`src/rtl/tq_pkg.sv`:
```
// tq_pkg: shared encodings and tables for the HEVC quantiser-parameter path.
// Rev 1.0
`default_nettype none

package tq_pkg;

    localparam logic [1:0] DCT_4  = 2'd0;
    localparam logic [1:0] DCT_8  = 2'd1;
    localparam logic [1:0] DCT_16 = 2'd2;
    localparam logic [1:0] DCT_32 = 2'd3;

    localparam logic [1:0] ST_IDLE = 2'd0;
    localparam logic [1:0] ST_CLIP = 2'd1;
    localparam logic [1:0] ST_DIV  = 2'd2;

    localparam logic [7:0] OFF_BASE_INTRA = 8'd171;
    localparam logic [7:0] OFF_BASE_INTER = 8'd85;

    localparam logic [5:0] QP_MAX = 6'd51;

    localparam logic [14:0] FWD_SCALE [6] = '{15'd26214, 15'd23302, 15'd20560,
                                              15'd18396, 15'd16384, 15'd14564};
    localparam logic [6:0]  INV_SCALE [6] = '{7'd40, 7'd45, 7'd51, 7'd57, 7'd64, 7'd72};

    // Chroma QP for qPi = 30..43 in 4:2:0.
    localparam logic [5:0] CHROMA_MAP [14] = '{6'd29, 6'd30, 6'd31, 6'd32, 6'd33, 6'd33, 6'd34,
                                               6'd34, 6'd35, 6'd35, 6'd36, 6'd36, 6'd37, 6'd37};

    typedef struct packed {
        logic [5:0]        qp;
        logic              chroma;
        logic signed [4:0] cqp;
        logic              inter;
        logic              inverse;
        logic [1:0]        transize;
    } qp_job_t;

    function automatic logic [2:0] log2_size(input logic [1:0] transize);
        logic [2:0] l;
        case (transize)
            DCT_4:   l = 3'd2;
            DCT_8:   l = 3'd3;
            DCT_16:  l = 3'd4;
            DCT_32:  l = 3'd5;
            default: l = 3'd2;
        endcase
        return l;
    endfunction

endpackage

`default_nettype wire

```
`src/rtl/qp_chroma_map.sv`:
```
// qp_chroma_map: combinational 4:2:0 mapping of clipped chroma qPi to QpC.
// Rev 1.0
`default_nettype none

module qp_chroma_map
    import tq_pkg::*;
(
    input  logic signed [7:0] qpi,
    output logic signed [7:0] qpc
);

    logic signed [7:0] rel;
    logic [3:0]        idx;

    assign rel = qpi - 8'sd30;
    assign idx = rel[3:0];

    always_comb begin
        if (qpi < 8'sd30) begin
            qpc = qpi;
        end else if (qpi <= 8'sd43) begin
            qpc = $signed({2'b00, CHROMA_MAP[idx]});
        end else begin
            qpc = qpi - 8'sd6;
        end
    end

endmodule

`default_nettype wire

```
`src/rtl/quant_param_seq.sv`:
```
// quant_param_seq: sequential generator of HEVC quant/dequant Q, offset and shift.
// Rev 1.0
`default_nettype none

module quant_param_seq
    import tq_pkg::*;
#(
    parameter int BIT_DEPTH = 8,
    parameter int Q_W       = 20,
    parameter int OFF_W     = 28
) (
    input  logic                    clk,
    input  logic                    rst,
    input  logic                    i_valid,
    output logic                    o_ready,
    input  logic [5:0]              i_qp,
    input  logic                    i_chroma,
    input  logic signed [4:0]       i_cqp_offset,
    input  logic                    i_type,
    input  logic                    i_inverse,
    input  logic [1:0]              i_transize,
    output logic                    o_valid,
    output logic signed [Q_W-1:0]   Q,
    output logic signed [OFF_W-1:0] offset,
    output logic [4:0]              shift
);

    localparam int              QP_BD_OFFSET = 6 * (BIT_DEPTH - 8);
    localparam int              QPI_MIN_I    = -QP_BD_OFFSET;
    localparam logic signed [7:0] QPI_MIN    = 8'(QPI_MIN_I);
    localparam logic signed [7:0] QPI_MAX    = 8'sd57;
    localparam logic signed [7:0] BD_OFF     = 8'(QP_BD_OFFSET);

    logic [1:0]        state;
    qp_job_t           job;
    logic [7:0]        r;
    logic [3:0]        per;

    logic [5:0]        qp_in_sat;
    logic signed [4:0] cqp_in_clip;
    logic signed [7:0] qp_sum;
    logic signed [7:0] qpi;
    logic signed [7:0] qpc;
    logic signed [7:0] qp_prime;

    logic [2:0]        log2n;
    logic [5:0]        fwd_shift;
    logic [5:0]        inv_shift;
    logic [Q_W-1:0]    q_fwd;
    logic [Q_W-1:0]    q_inv;
    logic [OFF_W-1:0]  off_fwd;
    logic [OFF_W-1:0]  off_inv;

    assign o_ready = (state == ST_IDLE);

    // Saturation of the raw request happens on the way into the job register.
    assign qp_in_sat   = (i_qp > QP_MAX) ? QP_MAX : i_qp;
    assign cqp_in_clip = (i_cqp_offset < -5'sd12) ? -5'sd12 :
                         (i_cqp_offset >  5'sd12) ?  5'sd12 : i_cqp_offset;

    assign qp_sum = $signed({2'b00, job.qp}) + $signed({{3{job.cqp[4]}}, job.cqp});

    always_comb begin
        if (qp_sum < QPI_MIN) begin
            qpi = QPI_MIN;
        end else if (qp_sum > QPI_MAX) begin
            qpi = QPI_MAX;
        end else begin
            qpi = qp_sum;
        end
    end

    qp_chroma_map u_chroma_map (
        .qpi (qpi),
        .qpc (qpc)
    );

    assign qp_prime = job.chroma ? (qpc + BD_OFF) : ($signed({2'b00, job.qp}) + BD_OFF);

    // shift = 14 + per + (15 - BIT_DEPTH - log2N); never negative for BIT_DEPTH <= 12.
    assign log2n     = log2_size(job.transize);
    assign fwd_shift = 6'(29 - BIT_DEPTH) + {2'b00, per} - {3'b000, log2n};
    assign inv_shift = 6'(BIT_DEPTH) + {3'b000, log2n} - 6'd9;

    assign q_fwd   = Q_W'(FWD_SCALE[r[2:0]]);
    assign q_inv   = Q_W'(INV_SCALE[r[2:0]]) << per;
    assign off_fwd = OFF_W'(job.inter ? OFF_BASE_INTER : OFF_BASE_INTRA) << (fwd_shift - 6'd9);
    assign off_inv = OFF_W'(1) << (inv_shift - 6'd1);

    always_ff @(posedge clk or negedge rst) begin
        if (!rst) begin
            state   <= ST_IDLE;
            job     <= '0;
            r       <= '0;
            per     <= '0;
            o_valid <= 1'b0;
            Q       <= '0;
            offset  <= '0;
            shift   <= '0;
        end else begin
            o_valid <= 1'b0;
            case (state)
                ST_IDLE: begin
                    if (i_valid) begin
                        job.qp       <= qp_in_sat;
                        job.chroma   <= i_chroma;
                        job.cqp      <= cqp_in_clip;
                        job.inter    <= i_type;
                        job.inverse  <= i_inverse;
                        job.transize <= i_transize;
                        state        <= ST_CLIP;
                    end
                end
                ST_CLIP: begin
                    r     <= qp_prime;
                    per   <= '0;
                    state <= ST_DIV;
                end
                ST_DIV: begin
                    // Iterative qp' / 6 and qp' % 6, one subtraction per cycle.
                    if (r >= 8'd6) begin
                        r   <= r - 8'd6;
                        per <= per + 4'd1;
                    end else begin
                        Q       <= job.inverse ? q_inv : q_fwd;
                        offset  <= job.inverse ? off_inv : off_fwd;
                        shift   <= job.inverse ? inv_shift[4:0] : fwd_shift[4:0];
                        o_valid <= 1'b1;
                        state   <= ST_IDLE;
                    end
                end
                default: state <= ST_IDLE;
            endcase
        end
    end

endmodule

`default_nettype wire

```
`config.mk`:
```
export PLATFORM = ihp-sg13g2
export DESIGN_NAME = quant_param_seq
export DESIGN_NICKNAME = d
export VERILOG_FILES = /design/src/rtl/tq_pkg.sv /design/src/rtl/qp_chroma_map.sv /design/src/rtl/quant_param_seq.sv
export SDC_FILE = /design/constraint.sdc
export NUM_CORES = 1
export LEC_CHECK = 0
export ABC_AREA = 1
export BUFFER_PORTS_ARGS = -buffer_cell sg13g2_buf_1
export CORE_MARGIN = 25
export CORE_UTILIZATION = 53
export CTS_BUF_LIST = sg13g2_buf_8
export DETAILED_ROUTE_END_ITERATION = 10
export GPL_TIMING_DRIVEN = 0
export PLACE_DENSITY = 0.79
export SETUP_SLACK_MARGIN = 0.5
export SLEW_MARGIN = 40
export SYNTH_ARGS = -nofsm -noshare
export SYNTH_HDL_FRONTEND = slang
export SYNTH_SLANG_ARGS = --single-unit
export TNS_END_PERCENT = 1
```
`constraint.sdc`:
```
create_clock -name clk -period 1.53 [get_ports clk]
set_input_delay 0.153 -clock clk [delete_from_list [all_inputs] [get_ports clk]]
set_output_delay 0.153 -clock clk [all_outputs]
set_load 0.03 [all_outputs]
```
==> run_results.csv, run 1 <==
group,metric,value,unit
global_route,antenna_found_initial,0,
floorplan,die_area,0.0320,mm^2
hold_path,hp-class,"in -> reg",
sta,fin_crit_sh,131,%
detailed_routing,drt_iter0_drc,396,
detailed_routing,wl_per_cell,24.4,um
logic_synthesis,syn_area,0.00881,mm^2
worst_setup_path,crit_required,1640,ps
logic_synthesis,yosys.cell_types.count,29,
worst_setup_path,worstPathArrival,2110,ps
worst_setup_path,crit_path_start_kind,"flip-flop",
detailed_routing,first_pass_iters,4,
global_route,grt_pass1_wl,31900,um
placed_design,place.port_buffers,70,
logic_synthesis,yosys_warnings,1,
finish,finalInstanceArea,0.0107,mm^2
sta,hold_viol,0,
sta,rsz0062_at_grt,"yes",
cts,root_buffer,"buf_8",
job,max_cap_viol_count,0,
finish,antennaDiodeCount,0,
sta,max_slew_margin,88.0,%
worst_setup_path,critical_path_class,"reg -> reg",
finish,drive_gt1_share,16.5,%
finish,fillers,813,
logic_synthesis,ys_seq_area_share,45.0,%
sta,tightestPinTransition,300,ps
sta,clock.fmax,500,MHz
floorplan,die_h,179,um
detailed_routing,postRouteAntennaNets,0,
cts,path_clk_slew,30,ps
detailed_routing,drc,0,
cts,cts_num_sinks,81,
finish,fin_util,66.9,%
global_route,grt_use_total,8.62,%
cts,postCtsHoldBufs,0,
global_route,grt_start_max_net_pins,17,
floorplan,coreArea,0.0160,mm^2
logic_synthesis,postSynthRegisterBits,81,
worst_setup_path,crit_path_max_fanout,4,
placed_design,dp_hpwl,15500,um
floorplan,die-width,179,um
sta,skew,3.56,ps
detailed_routing,via_count,4978,
cts,cts.path.max_buffers,2,
cts,tritoncts,"done",
sta,drv_slew,0,
placed_design,routabilityCongestion,0.543,
cts,ctsHtreeMaxLevel,4,
placed_design,postPlaceCellArea,0.00961,mm^2
sta,finalCriticalPeriod,2000,ps
finish,nets,828,
detailed_routing,wl_metal3,8390,um
logic_synthesis,syn_avg_cell_area,13.5,um^2
floorplan,taps,0,
floorplan,ioPinCount,74,
floorplan,start_util,55.1,%
global_route,grt_pass1_vias,4926,
logic_synthesis,synthCells,651,
cts,cts_buffers,17,
floorplan,rows,33,
outcome,failed_checks,"max-fanout violations, negative setup slack",
worst_setup_path,endpoint_kind,"flip-flop",
detailed_routing,totalWireLength,20000,um
sta,setup_viol,36,
finish,areaGrowthSynthToFinish,21.4,%
detailed_routing,vias_per_cell,6.06,
sta,fin_ws,-470,ps
outcome,outcome,"finished with violations",
sta,drv_fanout,1,
cts,clock_latency,230,ps
detailed_routing,wl_metal2,10400,um
detailed_routing,wl_metal4,1270,um
global_route,grt_overflow_total,0,
worst max-delay path: stages (launching register included):
cell and delay (ps):
dfrbpq_2 200, nor2_2 50, o21ai_1 170, nand2_2 90, nand2_2 50, nand2_2 60, nand2_2 50, nand2_2 80
nand2_2 50, nand2_2 50, nand3_1 80, buf_1 100, nand3_1 130, nor3_1 190, nor2_2 110, nand4_1 60
buf_2 100, nand3_1 100, nand2_2 50, nand2_2 50, nand2_2 40, nand2_2 40
synthesized netlist by cell type:
cell type / number / share of area [%]
nor2_2: 7 / 0.86
nor2b_2: 2 / 0.29
o21ai_1: 68 / 7.0
a21oi_1: 61 / 6.3
nand2b_1: 10 / 1.0
dfrbpq_1: 81 / 45
nand2_1: 109 / 9.0
inv_1: 76 / 4.7
xor2_1: 4 / 0.66
mux2_1: 10 / 2.1
nand4_1: 4 / 0.49
buf_1: 24 / 2.0
nand3_1: 31 / 3.2
nor3_1: 14 / 1.4
buf_8: 1 / 0.27
a22oi_1: 11 / 1.4
and3_1: 2 / 0.29
buf_2: 4 / 0.41
a221oi_1: 1 / 0.16
inv_2: 2 / 0.16
buf_4: 1 / 0.16
nor2b_1: 8 / 0.82
nand2_2: 24 / 3.0
nand3b_1: 2 / 0.29
and2_1: 5 / 0.51
nor2_1: 70 / 5.8
tielo: 1 / 0.082
xnor2_1: 7 / 1.2
a21o_1: 11 / 1.6
final timing paths:
kind	from	end	slack [ps]	cells after the start
hold / removal	i_cqp_offset[0]	job[4]$_DFFE_PN0P_	100	3
hold reg to reg	offset[25]$_DFFE_PN0P_	offset[25]$_DFFE_PN0P_	290	2
min in group asynchronous	rst	shift[4]$_DFFE_PN0P_	290	2
setup / recovery	job[11]$_DFFE_PN0P_	r[2]$_DFFE_PN0P_	-470	21
max in group asynchronous	rst	state[0]$_DFFE_PN0P_	650	4
setup reg to reg	job[11]$_DFFE_PN0P_	r[2]$_DFFE_PN0P_	-470	21
registers in the layout, summed over array words and instances, names as in the netlist:
name / cells
r: 8
offset: 25
shift: 5
Q: 20
state: 2
job: 16
o_valid: 1
per: 4
repair_timing:
| item | in CTS | in global routing |
|---|---|---|
| setup buffers | 25 | 5 |
| setup endpoints to repair | 82 | 82 |
| pin swaps | 18 | 13 |
| resized for setup | 78 | 22 |
final cells by class:
type	count	area (um^2)	share of cell area, %
Buffer	30	308	2.88
Clock buffer	17	401	3.75
Clock inverter	15	81.6	0.763
Inverter	78	455	4.26
Multi-Input combinational cell	461	4270	39.9
Sequential cell	81	3980	37.2
Tie cell	3	21.8	0.203
Timing Repair Buffer	137	1180	11.0
kinds of logic after synthesis:
kind of cell / count (synthesis) / synth area share [%]
AND/OR/NAND/NOR: 288 / 26.9
AO/OA/AOI/OAI: 152 / 16.4
buffers and inverters: 108 / 7.68
flip-flops: 81 / 45.0
XOR/XNOR: 11 / 1.81
multiplexers: 10 / 2.06
other: 1 / 0.0824
cell usage in the layout, fill, tap and decap left out, types with 10 or more instances in the layout:
master / n
buf_1: 131
mux2_1: 10
buf_2: 18
dfrbpq_1: 73
nor2_2: 19
a21oi_1: 58
nand2_2: 34
nand3_1: 31
a21o_1: 11
a22oi_1: 11
inv_2: 14
inv_1: 78
nor3_1: 12
nor2_1: 58
nand2_1: 99
buf_8: 26
o21ai_1: 68
nand2b_1: 10
stage by stage:
stage          setup TNS [ps]  hold slack, ps  instances  setup WS, ps
3_5_place_dp           -22150             271        760          -613
3_3_place_gp           -72410             266        723          -765
5_1_grt                -12930            79.8        822          -600
6_report                -6670            96.4        822          -470
4_1_cts                 -4750            82.3        817          -352
2_1_floorplan            -950             250        653          -152
routing by layer:
metal / share of wire (%) / track usage (%)
Metal2: 52 / 22.5
Metal3: 42 / 12.7
Metal4: 6.3 / 0.486
Metal5: 0.045 / 0
Power of run 1 is left out: the tool's default activity adds up to more than one toggle a clock period on the data nets, which glitch-free logic cannot reach.
==> inputs of run 2 (changes only) <==
SKIP_CTS_REPAIR_TIMING = 1   (was default)
==> run 2 against run 1 <==
  * The flow still finishes with violations (max-fanout violations, negative setup slack)
  * Critical path type unchanged
  * Register-to-register slack better by 30 ps
  * Via count down 1.3%
  * Worst hold slack better by 3.5 ps
  * Sequential share of layout area up 0.27 points
==> run_results.csv, run 2 (synthesized netlist as in run 1, its figures left out) <==
group,metric,value,unit
outcome,outcome,"finished with violations",
outcome,failed_checks,"max-fanout violations, negative setup slack",
worst_setup_path,crit_required,1650,ps
global_route,grtUsagemetal2,21.1,%
finish,areaGrowthSynthToFinish,20.4,%
cts,root_buffer,"buf_8",
global_route,grtUsagemetal3,12.5,%
finish,instances_no_fill,815,
job,max_cap_viol_count,0,
sta,max_slew_margin,88.2,%
sta,fin_crit_sh,129,%
cts,path_clk_slew,30,ps
floorplan,taps,0,
floorplan,die_area,0.0320,mm^2
floorplan,die_h,179,um
worst_setup_path,crit_path_start_kind,"flip-flop",
sta,rsz0062_at_grt,"yes",
finish,reg_top3,"offset x25, Q x20, job x16",
detailed_routing,totalWireLength,19900,um
finish,drive_gt1_share,16.2,%
cts,cts.path.max_buffers,2,
sta,fin_ws,-443,ps
finish,antennaDiodeCount,0,
cts,cts_buffers,17,
floorplan,die-width,179,um
detailed_routing,via_count,4915,
sta,clock.fmax,507,MHz
global_route,grt_use_total,8.24,%
worst_setup_path,critical_path_class,"reg -> reg",
finish,fillers,823,
global_route,grt_pass1_vias,4785,
detailed_routing,vias_per_cell,6.03,
finish,largest-register,"offset",
sta,drv_fanout,1,
worst_setup_path,crit_start,"job[4]$_DFFE_PN0P_",
detailed_routing,drt_iter0_drc,386,
detailed_routing,postRouteAntennaNets,0,
hold_path,worstHoldStart,"i_cqp_offset[0]",
finish,seq_area,0.00398,mm^2
floorplan,coreArea,0.0160,mm^2
floorplan,start_util,55.1,%
global_route,grt_use_metal4,0.400,%
finish,final_cell_mix,"126 x buf_1, 100 x nand2_1, 78 x inv_1",
finish,nets,821,
cts,tritoncts,"done",
finish,multiInputGateArea,0.00428,mm^2
cts,cts_num_sinks,81,
global_route,grt.busiest_layer,"Metal2",
detailed_routing,wl_per_cell,24.5,um
floorplan,ioPinCount,74,
finish,final_common_cell,"buf_1",
worst_setup_path,timing.rr.start,"job[4]$_DFFE_PN0P_",
global_route,grt_overflow_total,0,
hold_path,hp-class,"in -> reg",
global_route,antenna_found_initial,0,
detailed_routing,first_pass_iters,4,
sta,hold_viol,0,
detailed_routing,drc,0,
worst_setup_path,endpoint_kind,"flip-flop",
placed_design,dp_hpwl,15500,um
worst_setup_path,worstPathArrival,2090,ps
global_route,grt_start_max_net_pins,17,
sta,tightestPinTransition,296,ps
finish,largest_reg_flops,25,
global_route,grt_pass1_wl,30500,um
cts,clock_latency,240,ps
worst_setup_path,crit_path_max_fanout,5,
placed_design,routabilityCongestion,0.543,
sta,skew,17.9,ps
sta,setup_viol,46,
placed_design,dp.cells,760,
placed_design,place.port_buffers,70,
sta,drv_slew,0,
floorplan,rows,33,
cts,ctsHtreeMaxLevel,4,
sta,finalCriticalPeriod,1970,ps
-- run 2: changes by cell type in the layout (fill, tap and decap cells not counted), sizes merged --
cell | before | now
buf | 184 | 177
-- run 2: final cells by class --
cell class	count	area share [%]
repair buffers	130	10.5
multi-input cells	461	40.3
inverters	78	4.29
flip-flops and latches	81	37.5
plain buffers	30	2.62
clock buffers	17	3.78
clock inverters	15	0.770
tie cells	3	0.205
-- run 2: final timing paths --
kind | depth (start not counted) | end | slack (ps)
min reg2reg | 2 | offset[26]$_DFFE_PN0P_ | 290
max | 19 | r[2]$_DFFE_PN0P_ | -440
max in group asynchronous | 5 | offset[11]$_DFFE_PN0P_ | 540
min in group asynchronous | 2 | shift[4]$_DFFE_PN0P_ | 310
min | 3 | job[4]$_DFFE_PN0P_ | 100
max reg2reg | 19 | r[2]$_DFFE_PN0P_ | -440
-- run 2: stage by stage --
stage	setup TNS (ps)	utilization, %	worst slack [ps]	area, um^2	hold WS (ps)
after detailed placement	-22150	60.1	-613	9610	271
after CTS	-23670	63.1	-622	10100	82.1
after global placement	-72410	58.4	-765	9340	266
after global routing	-14680	66.3	-580	10600	87.7
after floorplan	-950	-	-152	8830	250
final	-7610	66.3	-443	10600	99.9
-- run 2: worst max-delay path: stages (launching register included) --
cell and delay [ps]:
dfrbpq_2 200, nand2_2 70, o21ai_1 160, buf_1 120
xor2_1 140, nor2_1 50, nand2b_1 110, nor2_2 60
nand3_1 160, nand3_1 140, nor2b_2 50, nor2b_2 100
buf_1 110, nor2_1 40, a21oi_1 70, nand3_1 110
nand2_2 50, nand2_2 50, nand2_2 40, nand2_2 40
-- run 2: per-layer routing --
metal | vias up | wire (um)
Metal1 | 2501 | -
Metal5 | - | 18
Metal4 | 2 | 1210
Metal2 | 2223 | 10400
Metal3 | 189 | 8330
Power of run 2 is left out for the same reason.
